--- src/rtl/multicycle_control_fsm_if.sv ---
// Control bundle between the multicycle main FSM and the RV32I datapath.
// Master side is the FSM; slave side is the datapath/cache.
interface multicycle_control_fsm_if;
  logic [6:0] OP;
  logic       ZERO;
  logic       CACHE_STALL;
  logic       PC_WRITE;
  logic       PC_UPDATE;
  logic       BRANCH;
  logic       REG_WRITE;
  logic       MEM_WRITE;
  logic       MEM_RD;
  logic       IR_WRITE;
  logic       ADR_SRC;
  logic [1:0] RESULT_SRC;
  logic [1:0] ALU_SRC_A;
  logic [1:0] ALU_SRC_B;
  logic [1:0] ALUOP1_0;
  logic       ILLEGAL_OP;
  logic [3:0] STATE;

  modport master (
    input  OP, ZERO, CACHE_STALL,
    output PC_WRITE, PC_UPDATE, BRANCH,
    output REG_WRITE, MEM_WRITE, MEM_RD,
    output IR_WRITE, ADR_SRC, RESULT_SRC,
    output ALU_SRC_A, ALU_SRC_B, ALUOP1_0,
    output ILLEGAL_OP, STATE
  );

  modport slave (
    output OP, ZERO, CACHE_STALL,
    input  PC_WRITE, PC_UPDATE, BRANCH,
    input  REG_WRITE, MEM_WRITE, MEM_RD,
    input  IR_WRITE, ADR_SRC, RESULT_SRC,
    input  ALU_SRC_A, ALU_SRC_B, ALUOP1_0,
    input  ILLEGAL_OP, STATE
  );
endinterface

--- src/rtl/multicycle_control_fsm.sv ---
// Main control FSM for the multicycle RV32I datapath.
// Moore-decoded strobes; holds state while the cache is stalled.
module multicycle_control_fsm (
  input  logic CLK,
  input  logic RST,
  multicycle_control_fsm_if.master bus
);

  typedef enum logic [3:0] {
    S_FETCH    = 4'd0,
    S_DECODE   = 4'd1,
    S_MEMADR   = 4'd2,
    S_MEMREAD  = 4'd3,
    S_MEMWB    = 4'd4,
    S_MEMWRITE = 4'd5,
    S_EXECR    = 4'd6,
    S_EXECI    = 4'd7,
    S_ALUWB    = 4'd8,
    S_JAL      = 4'd9,
    S_BEQ      = 4'd10
  } state_t;

  localparam logic [6:0] OP_LW  = 7'b0000011;
  localparam logic [6:0] OP_SW  = 7'b0100011;
  localparam logic [6:0] OP_R   = 7'b0110011;
  localparam logic [6:0] OP_I   = 7'b0010011;
  localparam logic [6:0] OP_JAL = 7'b1101111;
  localparam logic [6:0] OP_BEQ = 7'b1100011;

  state_t state_q;
  state_t state_d;

  logic       pc_update;
  logic       branch;
  logic       reg_write;
  logic       mem_write;
  logic       mem_rd;
  logic       ir_write;
  logic       illegal;
  logic       stall;

  assign stall = bus.CACHE_STALL;

  always_ff @(posedge CLK or negedge RST) begin
    if (!RST) state_q <= S_FETCH;
    else      state_q <= state_d;
  end

  always_comb begin
    state_d        = S_FETCH;
    pc_update      = 1'b0;
    branch         = 1'b0;
    reg_write      = 1'b0;
    mem_write      = 1'b0;
    mem_rd         = 1'b0;
    ir_write       = 1'b0;
    illegal        = 1'b0;
    bus.ADR_SRC    = 1'b0;
    bus.RESULT_SRC = 2'b00;
    bus.ALU_SRC_A  = 2'b00;
    bus.ALU_SRC_B  = 2'b00;
    bus.ALUOP1_0   = 2'b00;
    case (state_q)
      S_FETCH: begin
        mem_rd         = 1'b1;
        bus.ALU_SRC_B  = 2'b10;
        bus.RESULT_SRC = 2'b10;
        ir_write       = !stall;
        pc_update      = !stall;
        state_d        = stall ? S_FETCH : S_DECODE;
      end
      S_DECODE: begin
        bus.ALU_SRC_A = 2'b01;
        bus.ALU_SRC_B = 2'b01;
        case (bus.OP)
          OP_LW, OP_SW: state_d = S_MEMADR;
          OP_R:         state_d = S_EXECR;
          OP_I:         state_d = S_EXECI;
          OP_JAL:       state_d = S_JAL;
          OP_BEQ:       state_d = S_BEQ;
          default: begin
            state_d = S_FETCH;
            illegal = 1'b1;
          end
        endcase
      end
      S_MEMADR: begin
        bus.ALU_SRC_A = 2'b10;
        bus.ALU_SRC_B = 2'b01;
        state_d = bus.OP[5] ? S_MEMWRITE : S_MEMREAD;
      end
      S_MEMREAD: begin
        bus.ADR_SRC = 1'b1;
        mem_rd      = 1'b1;
        state_d     = stall ? S_MEMREAD : S_MEMWB;
      end
      S_MEMWB: begin
        bus.RESULT_SRC = 2'b01;
        reg_write      = 1'b1;
      end
      S_MEMWRITE: begin
        bus.ADR_SRC = 1'b1;
        mem_write   = 1'b1;
        state_d     = stall ? S_MEMWRITE : S_FETCH;
      end
      S_EXECR: begin
        bus.ALU_SRC_A = 2'b10;
        bus.ALUOP1_0  = 2'b10;
        state_d       = S_ALUWB;
      end
      S_EXECI: begin
        bus.ALU_SRC_A = 2'b10;
        bus.ALU_SRC_B = 2'b01;
        bus.ALUOP1_0  = 2'b10;
        state_d       = S_ALUWB;
      end
      S_ALUWB: reg_write = 1'b1;
      S_JAL: begin
        bus.ALU_SRC_A = 2'b01;
        bus.ALU_SRC_B = 2'b10;
        pc_update     = 1'b1;
        state_d       = S_ALUWB;
      end
      S_BEQ: begin
        bus.ALU_SRC_A = 2'b10;
        bus.ALUOP1_0  = 2'b01;
        branch        = 1'b1;
      end
      default: state_d = S_FETCH;
    endcase
  end

  // Strobes are gated by reset so FETCH's MEM_RD never leaks while held.
  always_comb begin
    bus.PC_UPDATE  = pc_update & RST;
    bus.BRANCH     = branch & RST;
    bus.REG_WRITE  = reg_write & RST;
    bus.MEM_WRITE  = mem_write & RST;
    bus.MEM_RD     = mem_rd & RST;
    bus.IR_WRITE   = ir_write & RST;
    bus.ILLEGAL_OP = illegal & RST;
    bus.PC_WRITE   = (pc_update | (branch & bus.ZERO)) & RST;
    bus.STATE      = state_q;
  end

endmodule

--- src/flat_wrapper.sv ---
// flat-port wrapper written by rule: the top's interface ports become plain ports
module multicycle_control_fsm_flat 
  (CLK, RST, bus_OP, bus_ZERO, bus_CACHE_STALL, bus_PC_WRITE, bus_PC_UPDATE, bus_BRANCH, bus_REG_WRITE, bus_MEM_WRITE, bus_MEM_RD, bus_IR_WRITE, bus_ADR_SRC, bus_RESULT_SRC, bus_ALU_SRC_A, bus_ALU_SRC_B, bus_ALUOP1_0, bus_ILLEGAL_OP, bus_STATE);
  multicycle_control_fsm_if bus_i ();
  input  logic CLK;
  input  logic RST;
  input wire logic [$bits(bus_i.OP)-1:0] bus_OP;
  input wire logic [$bits(bus_i.ZERO)-1:0] bus_ZERO;
  input wire logic [$bits(bus_i.CACHE_STALL)-1:0] bus_CACHE_STALL;
  output wire logic [$bits(bus_i.PC_WRITE)-1:0] bus_PC_WRITE;
  output wire logic [$bits(bus_i.PC_UPDATE)-1:0] bus_PC_UPDATE;
  output wire logic [$bits(bus_i.BRANCH)-1:0] bus_BRANCH;
  output wire logic [$bits(bus_i.REG_WRITE)-1:0] bus_REG_WRITE;
  output wire logic [$bits(bus_i.MEM_WRITE)-1:0] bus_MEM_WRITE;
  output wire logic [$bits(bus_i.MEM_RD)-1:0] bus_MEM_RD;
  output wire logic [$bits(bus_i.IR_WRITE)-1:0] bus_IR_WRITE;
  output wire logic [$bits(bus_i.ADR_SRC)-1:0] bus_ADR_SRC;
  output wire logic [$bits(bus_i.RESULT_SRC)-1:0] bus_RESULT_SRC;
  output wire logic [$bits(bus_i.ALU_SRC_A)-1:0] bus_ALU_SRC_A;
  output wire logic [$bits(bus_i.ALU_SRC_B)-1:0] bus_ALU_SRC_B;
  output wire logic [$bits(bus_i.ALUOP1_0)-1:0] bus_ALUOP1_0;
  output wire logic [$bits(bus_i.ILLEGAL_OP)-1:0] bus_ILLEGAL_OP;
  output wire logic [$bits(bus_i.STATE)-1:0] bus_STATE;
  assign bus_i.OP = bus_OP;
  assign bus_i.ZERO = bus_ZERO;
  assign bus_i.CACHE_STALL = bus_CACHE_STALL;
  assign bus_PC_WRITE = bus_i.PC_WRITE;
  assign bus_PC_UPDATE = bus_i.PC_UPDATE;
  assign bus_BRANCH = bus_i.BRANCH;
  assign bus_REG_WRITE = bus_i.REG_WRITE;
  assign bus_MEM_WRITE = bus_i.MEM_WRITE;
  assign bus_MEM_RD = bus_i.MEM_RD;
  assign bus_IR_WRITE = bus_i.IR_WRITE;
  assign bus_ADR_SRC = bus_i.ADR_SRC;
  assign bus_RESULT_SRC = bus_i.RESULT_SRC;
  assign bus_ALU_SRC_A = bus_i.ALU_SRC_A;
  assign bus_ALU_SRC_B = bus_i.ALU_SRC_B;
  assign bus_ALUOP1_0 = bus_i.ALUOP1_0;
  assign bus_ILLEGAL_OP = bus_i.ILLEGAL_OP;
  assign bus_STATE = bus_i.STATE;
  multicycle_control_fsm u_core (.CLK(CLK), .RST(RST), .bus(bus_i));
endmodule
--- config.mk ---
export PLATFORM = asap7
export DESIGN_NAME = multicycle_control_fsm_flat
export DESIGN_NICKNAME = d
export VERILOG_FILES = /design/src/rtl/multicycle_control_fsm_if.sv /design/src/rtl/multicycle_control_fsm.sv /design/src/flat_wrapper.sv
export SDC_FILE = /design/constraint.sdc
export NUM_CORES = 1
export LEC_CHECK = 0
export BUFFER_PORTS_ARGS = -buffer_cell BUFx2_ASAP7_75t_R
export CORE_MARGIN = 1
export CORE_UTILIZATION = 47
export CORNER = BC
export DETAILED_ROUTE_END_ITERATION = 7
export PLACE_DENSITY = 0.78
export SYNTH_ARGS = -nofsm -noshare
export SYNTH_HDL_FRONTEND = slang
export SYNTH_SLANG_ARGS = --single-unit
--- constraint.sdc ---
# times in ps, capacitances in fF
create_clock -name CLK -period 180 [get_ports CLK]
set_clock_uncertainty 15 [all_clocks]
set_input_delay 18 -clock CLK [delete_from_list [all_inputs] [get_ports CLK]]
set_output_delay 18 -clock CLK [all_outputs]
set_load 1 [all_outputs]
Yosys cells after proc, flatten, opt, wreduce, memory -nomap -nowiden
Cells that the tools add are included.
{ "totals": {"memories": 0, "mem_bits_rw": 0, "latchBits": 0, "output_inout_bits": 21, "input_bits": 11, "romBits": 0, "ff_bits": 4} }
{ "op_classes": {"reduce_logical": 13, "addsub": 0, "mul": 0, "magnitude_cmp": 0, "n_eq_ne": 16, "bitwise": 10, "div": 0, "n_shift": 0, "n_mux": 19} }
{ "op_table": {"columns": ["cell", "count"], "rows": [
  ["$pmux W4 S6", 1],
  ["$pmux W4 S5", 1],
  ["$eq A4 B3 Y1 const B", 4],
  ["$pmux W2 S2", 4],
  ["$eq A7 B6 Y1 const B", 2],
  ["$eq A7 B7 Y1 const B", 2],
  ["$reduce_or A2 Y1", 7],
  ["$eq A4 B4 Y1 const B", 3],
  ["$and A1 B1 Y1", 9],
  ["$mux W1", 9],
  ["$mux W3", 3],
  ["$eq A4 B2 Y1 const B", 2],
  ["$eq A7 B2 Y1 const B", 1],
  ["$eq A7 B5 Y1 const B", 1],
  ["$reduce_or A3 Y1", 2],
  ["$reduce_or A6 Y1", 1],
  ["$eq A4 B1 Y1 const B", 1],
  ["$logic_not A4 Y1", 1],
  ["$reduce_or A4 Y1", 1],
  ["$pmux W1 S2", 1],
  ["$logic_not A1 Y1", 1],
  ["$or A1 B1 Y1", 1]
]} }

Longest topological paths before layout
Gate-level depths: netlist (run 1).
{ "logic_depth": {"word_depth": 5, "ltp_mapped": 5, "depth_no_buf": 4} }

Worst setup path after synthesis (run 1)
OpenSTA, ideal clock, no wires.
{ "synth_timing": {"path_kind": "register -> register", "from": "register u_core.state_q[0] (netlist: u_core.bus.STATE[0])", "to": "register u_core.state_q[0] (netlist: u_core.bus.STATE[0])", "setup_ps": 14.5, "synth_period_minus_slack_ps": 171.3, "path_stages_with_launch": 6, "setup_slack_ps": 8.7, "t_required_ps": 150.5, "arrival_time_ps": 141.8, "cell_sequence": "DFFASRHQNx1 INVx2 BUFx6f AND5x2 AND4x1 OR3x2"} }
{ "synth_via": {"elab_chain_cells": 3} }
{ "synth_lines": {"columns": ["item", "line_no", "rtl"], "rows": [
  ["from (decl)", "multicycle_control_fsm.sv:30", "state_t state_q;"],
  ["from (signal assigned)", "multicycle_control_fsm.sv:46", "else state_q <= state_d;"],
  ["$eq A4 B3 Y1 or $eq A4 B4 Y1 (tied branches)", "multicycle_control_fsm.sv:63", "case (state_q)"],
  ["$reduce_or A3 Y1 (no line)", null, null],
  ["$pmux W4 S6 *", "multicycle_control_fsm.sv:63", null],
  ["via u_core.state_d[0]", "multicycle_control_fsm.sv:31", "state_t state_d;"]
]} }
The timed path passes the listed nets; every way through them passes the cells marked *.

Final worst setup path (run 1)
{ "layout_timing": {"from": "register u_core.state_q[1] (netlist: u_core.bus.STATE[1])", "to": "output port bus_PC_WRITE"} }
{ "layout_via": {"elab_chain_cells": 5} }
{ "layout_lines": {"columns": ["item", "line_no", "rtl"], "rows": [
  ["$eq A4 B4 Y1", "multicycle_control_fsm.sv:63", null],
  ["$mux W1", "multicycle_control_fsm.sv:63", null],
  ["$and A1 B1 Y1", "multicycle_control_fsm.sv:142", "bus.PC_WRITE = (pc_update | (branch & bus.ZERO)) & RST;"],
  ["$or A1 B1 Y1 *", "multicycle_control_fsm.sv:142", null],
  ["$and A1 B1 Y1 *", "multicycle_control_fsm.sv:142", null],
  ["to (decl)", "flat_wrapper.sv:10", "output wire logic [$bits(bus_i.PC_WRITE)-1:0] bus_PC_WRITE;"]
]} }
Every way passes the cells marked *; elsewhere a longest branch is shown, timed or not.

==> results of run 1 <==
-- layout make-up --
type	instances	area share [%]
clock buffer	3	1.45
inverter	8	3.39
multi-input combinational	56	41.1
timing repair buffer	59	37.0
sequential	4	10.1
tie	4	1.16
tap	30	5.82
-- metrics by stage --
| stage | hold WS [ps] | util, % | instance area (um^2) |
|---|---|---|---|
| after floorplan | -13.9 | - | 8.95 |
| after global routing | 5.84 | 87.0 | 15.0 |
| after detailed placement | 8.23 | 70.0 | 12.1 |
| final | 6.25 | 87.0 | 15.0 |
| after global placement | 8.25 | 70.0 | 12.1 |
| after CTS | 5.81 | 83.4 | 14.4 |
-- worst max-delay path by stage --
stage	from	end	slack, ps	cells after the start
final	u_core.bus.STATE[1]$_DFF_PN0_	bus_PC_WRITE	-15	6
after global routing	u_core.bus.STATE[0]$_DFF_PN0_	bus_PC_WRITE	-21	6
after CTS	u_core.bus.STATE[3]$_DFF_PN0_	bus_PC_WRITE	-14	6
after detailed placement	u_core.bus.STATE[0]$_DFF_PN0_	bus_PC_WRITE	3	5
after global placement	u_core.bus.STATE[0]$_DFF_PN0_	bus_PC_WRITE	5	5
after floorplan	u_core.bus.STATE[0]$_DFF_PN0_	u_core.bus.STATE[0]$_DFF_PN0_	9	5
-- cell usage in the layout (no fill, tap or decap), drive strengths merged, types with 2 or more instances in the layout --
| cell type | netlist | final |
|---|---|---|
| NOR2 | 4 | 4 |
| OA211 | 2 | 2 |
| AND4 | 10 | 10 |
| TIEHI | 1 | 4 |
| BUF | 5 | 62 |
| NAND2 | 2 | 2 |
| OR3 | 2 | 2 |
| INV | 8 | 8 |
| OA21 | 4 | 4 |
| AND3 | 8 | 8 |
| AO21 | 7 | 7 |
| NAND3 | 2 | 2 |
| AND2 | 7 | 7 |
| AND5 | 2 | 2 |
| AO32 | 2 | 2 |
| DFFASRHQN | 4 | 4 |
| XOR2 | 3 | 3 |
-- per-layer routing --
layer,vias up,track usage (%)
M1,385,-
M2,521,15.7
M3,84,18.5
M4,24,1.75
M5,0,4.53
M6,0,0
M7,-,0
-- cell families (layout without fill, tap and decap cells) --
logic type | after synthesis | after routing | share of synthesized area (%)
and+or+nand+nor | 38 | 38 | 45.6
buffers and inverters | 13 | 70 | 14.2
DFF | 4 | 4 | 17.2
xor gates and xnor gates | 3 | 3 | 5.45
AOI/OAI and AO/OA | 15 | 15 | 17.0
other | 1 | 4 | 0.496
-- power by group --
part / total (mW) / switching, mW / internal, mW
Combinational: 0.103 / 0.0412 / 0.0614
Sequential: 0.0242 / 0.00138 / 0.0228
Clock: 0.0356 / 0.0137 / 0.0219
-- what timing repair did --
| item | 4_1_cts | 5_1_grt |
|---|---|---|
| endpoints found under the setup margin | 12 | 16 |
| hold buffers | 3 | 0 |
| pin swaps | 9 | 9 |
| hold endpoints to repair | 5 | 0 |
| resized for setup | 18 | 12 |
| setup buffers | 15 | 3 |
-- worst max-delay path: stages (launching register included) --
cell and delay, ps:
DFFASRHQNx1 43, BUFx6f 20, INVx8 6, AND4x2 26
AND2x4 15, AO21x2 14, BUFx3 12
==> out/summary.txt, run 1 <==
Status = finished with violations
Failing checks = negative setup slack
Fmax = 5130 MHz
Drt first pass iters = 3
DR vias/cell = 6.18
Max cap viols = 0
Min Tclk post-route = 195 ps
Asr flop ratio synth = 100%
Final setup violating endpoints = 15
Drt total wl = 277 um
Setup WS post-layout = -15.1 ps
Cts bufs inserted = 3
Clock Sinks = 4
Syn Area/Cell = 0.119 um^2
Clk Latency, worst-skew pair = 25 ps
Pleak = 11.6 nW
Vias post-DR = 1014
Setup TNS Final = -105 ps
# IOs = 32
Synth area leader = DFFASRHQNx1
Origin of the critical flop-to-flop path = u_core.bus.STATE[0]$_DFF_PN0_
M2 WL = 84 um
FF-to-FF End = u_core.bus.STATE[0]$_DFF_PN0_
# fillers = 66
VDD IR max = 0.00361 V
Place WS = 2.86 ps
First-pass GRT wire length = 432 um
Grt ovf = 0
Placement Rows = 15
Detailed placement HPWL = 170 um
Mapped cell area = 8.82 um^2
Placed cells = 140
Crit end category = output pin
Final Cycle Share = 108%
Yosys cell types = 27
M4 WL = 30 um
CTS tree = done
CTS H-tree lvls = 1
Synth top area cells = DFFASRHQNx1 (17%), AND3x1 (7.9%), AND4x2 (7.9%), AND2x2 (6.0%), AO21x1 (6.0%)
Die span in x = 6.33 um
Hold Violations, Final = 0
Worst Reg2Reg Path Length in Cells = 7
Area share of the largest cell type after synthesis = 17.2%
M3 wire length = 143 um
Clock slew at reported path FFs = 7 ps
Kind of critical path = reg2out
Antenna Nets Post-Route = 0
RSZ-0062 raised after global routing = true
Maximum root-to-sink buffer count = 2
Pin count of the biggest net entering global routing = 10
R2r setup slk = -7 ps
Actual slew at the worst max-slew pin = 27.8 ps
Number of flip-flops in the largest register = 4
DRC Markers = 0
Initial Util = 51.1%
Critical-path maximum fanout = 4
Flops & latches, synth = 4
Drt wl/cell = 1.69 um
Antenna Cells = 0
Die H = 6.33 um
Final Non-Filler Cells = 164
Core Area = 17.3 um^2
DR top layer = M5
Pwr Density = 10800 mW/mm^2
CP Data Required Time = 147 ps
Total track usage = 8.37%
Headroom to the max-slew limit = 91.3%
Top cells by count, synth = AND3x1 (8), AND2x2 (6), AND4x2 (6), AO21x1 (6), INVx1 (5)
Layout area overhead = 70.4%
Number of port buffers = 31
Cells after Synth = 74
Syn. warnings = 1
Die ar. = 40.1 um^2
CP arrival = 162 ps
Overall Power = 162 uW
Share of cells above drive strength 1 = 68.7%
Synth Flop Type = DFFASRHQNx1
Storage element area = 1.52 um^2
Register area share after synthesis = 17.2%
Vias in the first global route = 976
Slew Limit Fails = 0
Most frequent cell after synthesis = AND3x1
Worst setup SP type = flip-flop
Nets = 147
Root Driver = BUFx2
GP Congestion = 0.489
DRT iter0 DRCs = 20
HP Class = in2async
Multi-input logic area = 6.18 um^2
Power figures use the tool's default switching activity.
==> inputs of run 2 (changes only) <==
--- a/config.mk
+++ b/config.mk
@@ -6,11 +6,14 @@
 export NUM_CORES = 1
 export LEC_CHECK = 0
 export BUFFER_PORTS_ARGS = -buffer_cell BUFx2_ASAP7_75t_R
+export CELL_PAD_IN_SITES_DETAIL_PLACEMENT = 0
+export CELL_PAD_IN_SITES_GLOBAL_PLACEMENT = 1
 export CORE_MARGIN = 1
-export CORE_UTILIZATION = 47
+export CORE_UTILIZATION = 34
 export CORNER = BC
 export DETAILED_ROUTE_END_ITERATION = 7
-export PLACE_DENSITY = 0.78
+export MAX_ROUTING_LAYER = M5
+export PLACE_DENSITY = 0.77
 export SYNTH_ARGS = -nofsm -noshare
 export SYNTH_HDL_FRONTEND = slang
 export SYNTH_SLANG_ARGS = --single-unit
==> run 2 against run 1 <==
Effect of this change: the run still ends with negative setup slack unresolved; worst hold slack gained 0.52 ps; die area grew 25%; final area shrank 1.6%; combinational power shrank 10%; largest cell class unchanged.
==> out/summary.txt, run 2 (same netlist as run 1, synthesis figures left out) <==
Drt wl/cell = 1.37 um
Crit end category = output pin
Pwr Density = 10200 mW/mm^2
Detailed placement HPWL = 175 um
First-pass GRT wire length = 363 um
Kind of critical path = reg2out
Grt ovf = 0
Delay of the slowest cell on the worst path = 57 ps
GP Congestion = 0.557
Fin area = 14.8 um^2
Drt first pass iters = 2
Headroom to the max-slew limit = 85.5%
Number of flip-flops in the largest register = 4
Cts bufs inserted = 3
Nets = 143
Antenna Cells = 0
# fillers = 150
CP Data Required Time = 147 ps
Pin count of the biggest net entering global routing = 9
CP bufs+invs = 2
Placed cells = 146
CTS H-tree lvls = 1
Fmax = 4930 MHz
VDD IR max = 0.00309 V
Final setup violating endpoints = 14
Clock Sinks = 4
Final Non-Filler Cells = 166
Share of cells above drive strength 1 = 66.9%
Vias post-DR = 921
Failing checks = negative setup slack
Post-DP Area = 12.3 um^2
Placement Rows = 18
Status = finished with violations
Number of port buffers = 31
CP Cell Sequence = BUFx3 > XOR2x2 > AND4x2 > BUFx3
Slew Limit Fails = 0
Most common cell after layout, fill and taps aside = BUFx2
Clock slew at reported path FFs = 7 ps
Critical-path top delay cell = DFFASRHQNx1
Root Driver = BUFx2
Min Tclk post-route = 203 ps
DR vias/cell = 5.55
Worst setup SP type = flip-flop
Overall Power = 151 uW
Vias in the first global route = 881
Cell repeated most along the worst path = BUFx3
Commonest non-fill, non-tap cells in the layout = BUFx2 (24), BUFx3 (21), BUFx6f (13)
Antenna Nets Post-Route = 0
DRC Markers = 0
Die H = 7.09 um
Hold Violations, Final = 0
Layout area overhead = 67.6%
Setup WS post-layout = -22.7 ps
M4 WL = 22 um
Actual slew at the worst max-slew pin = 46.5 ps
Die ar. = 50.3 um^2
CP arrival = 170 ps
Die span in x = 7.09 um
Pleak = 11.4 nW
CTS tree = done
M2 WL = 87 um
Initial Util = 36.1%
Final Cycle Share = 113%
CP delay by family, top = flip-flops
Max cap viols = 0
# IOs = 32
HP Class = in2async
Maximum root-to-sink buffer count = 2
Clk Latency, worst-skew pair = 25 ps
Total track usage = 7.51%
RSZ-0062 raised after global routing = true
Drt total wl = 227 um
DRT iter0 DRCs = 20
Critical-path maximum fanout = 7
Core Area = 24.4 um^2
M3 wire length = 108 um
==> run 2: cell count changes in the layout (fill, tap and decap cells not counted), sizes merged <==
cell / change
BUF: -4
==> run 2: stage by stage <==
| stage | hold WS [ps] | setup slack, ps | TNS, ps | utilization [%] |
|---|---|---|---|---|
| floorplan | -13.9 | 8.69 | 0 | - |
| global placement | 7.97 | 0.389 | 0 | 50.3 |
| detailed placement | 7.97 | -1.14 | -1.14 | 50.3 |
| CTS | 6.96 | -24.7 | -153 | 57.7 |
| global route | 7.83 | -26.9 | -230 | 60.6 |
| finish | 6.77 | -22.7 | -165 | 60.6 |
==> run 2: where the power goes <==
part | switching, mW | internal [mW]
clock network | 0.0122 | 0.0219
registers | 0.00196 | 0.0228
logic | 0.0371 | 0.0554
==> run 2: area by class of cell <==
cell class	instances	area (um^2)	area share (%)
flip-flops and latches	4	1.52	10.3
tie cells	4	0.175	1.18
inverters	8	0.496	3.35
clock buffers	3	0.219	1.48
multi-input cells	56	6.07	41.0
repair buffers	55	5.26	35.6
well taps	36	1.05	7.10
==> run 2: what timing repair did <==
item                                    CTS  global route
hold buffers                              3             0
endpoints found under the hold margin     5             0
setup buffers                             9             6
endpoints found under the setup margin   12            16
gates resized for setup                  21             8
pin swaps                                 8             5
==> run 2: path summary, 6_finish.rpt <==
kind | from | to | slack, ps | cells past startpoint
setup / recovery | u_core.bus.STATE[3]$_DFF_PN0_ | bus_REG_WRITE | -23 | 4
hold / removal | RST | u_core.bus.STATE[2]$_DFF_PN0_ | 7 | 3
setup reg to reg | u_core.bus.STATE[3]$_DFF_PN0_ | u_core.bus.STATE[0]$_DFF_PN0_ | -15 | 6
hold reg to reg | u_core.bus.STATE[0]$_DFF_PN0_ | u_core.bus.STATE[1]$_DFF_PN0_ | 68 | 3
max in group asynchronous | RST | u_core.bus.STATE[0]$_DFF_PN0_ | 130 | 3
min in group CLK | bus_OP[5] | u_core.bus.STATE[1]$_DFF_PN0_ | 9 | 3
==> run 2: tightest hold or removal path, stage by stage <==
cell and delay [ps]:
BUFx2 10, BUFx2 18, BUFx2 20
==> run 2: layer usage <==
metal,track usage [%],share of wire (%)
M2,12.1,38
M3,11.3,48
M4,2.25,9.7
M5,2.56,4.0
M6,-,0
M7,-,0
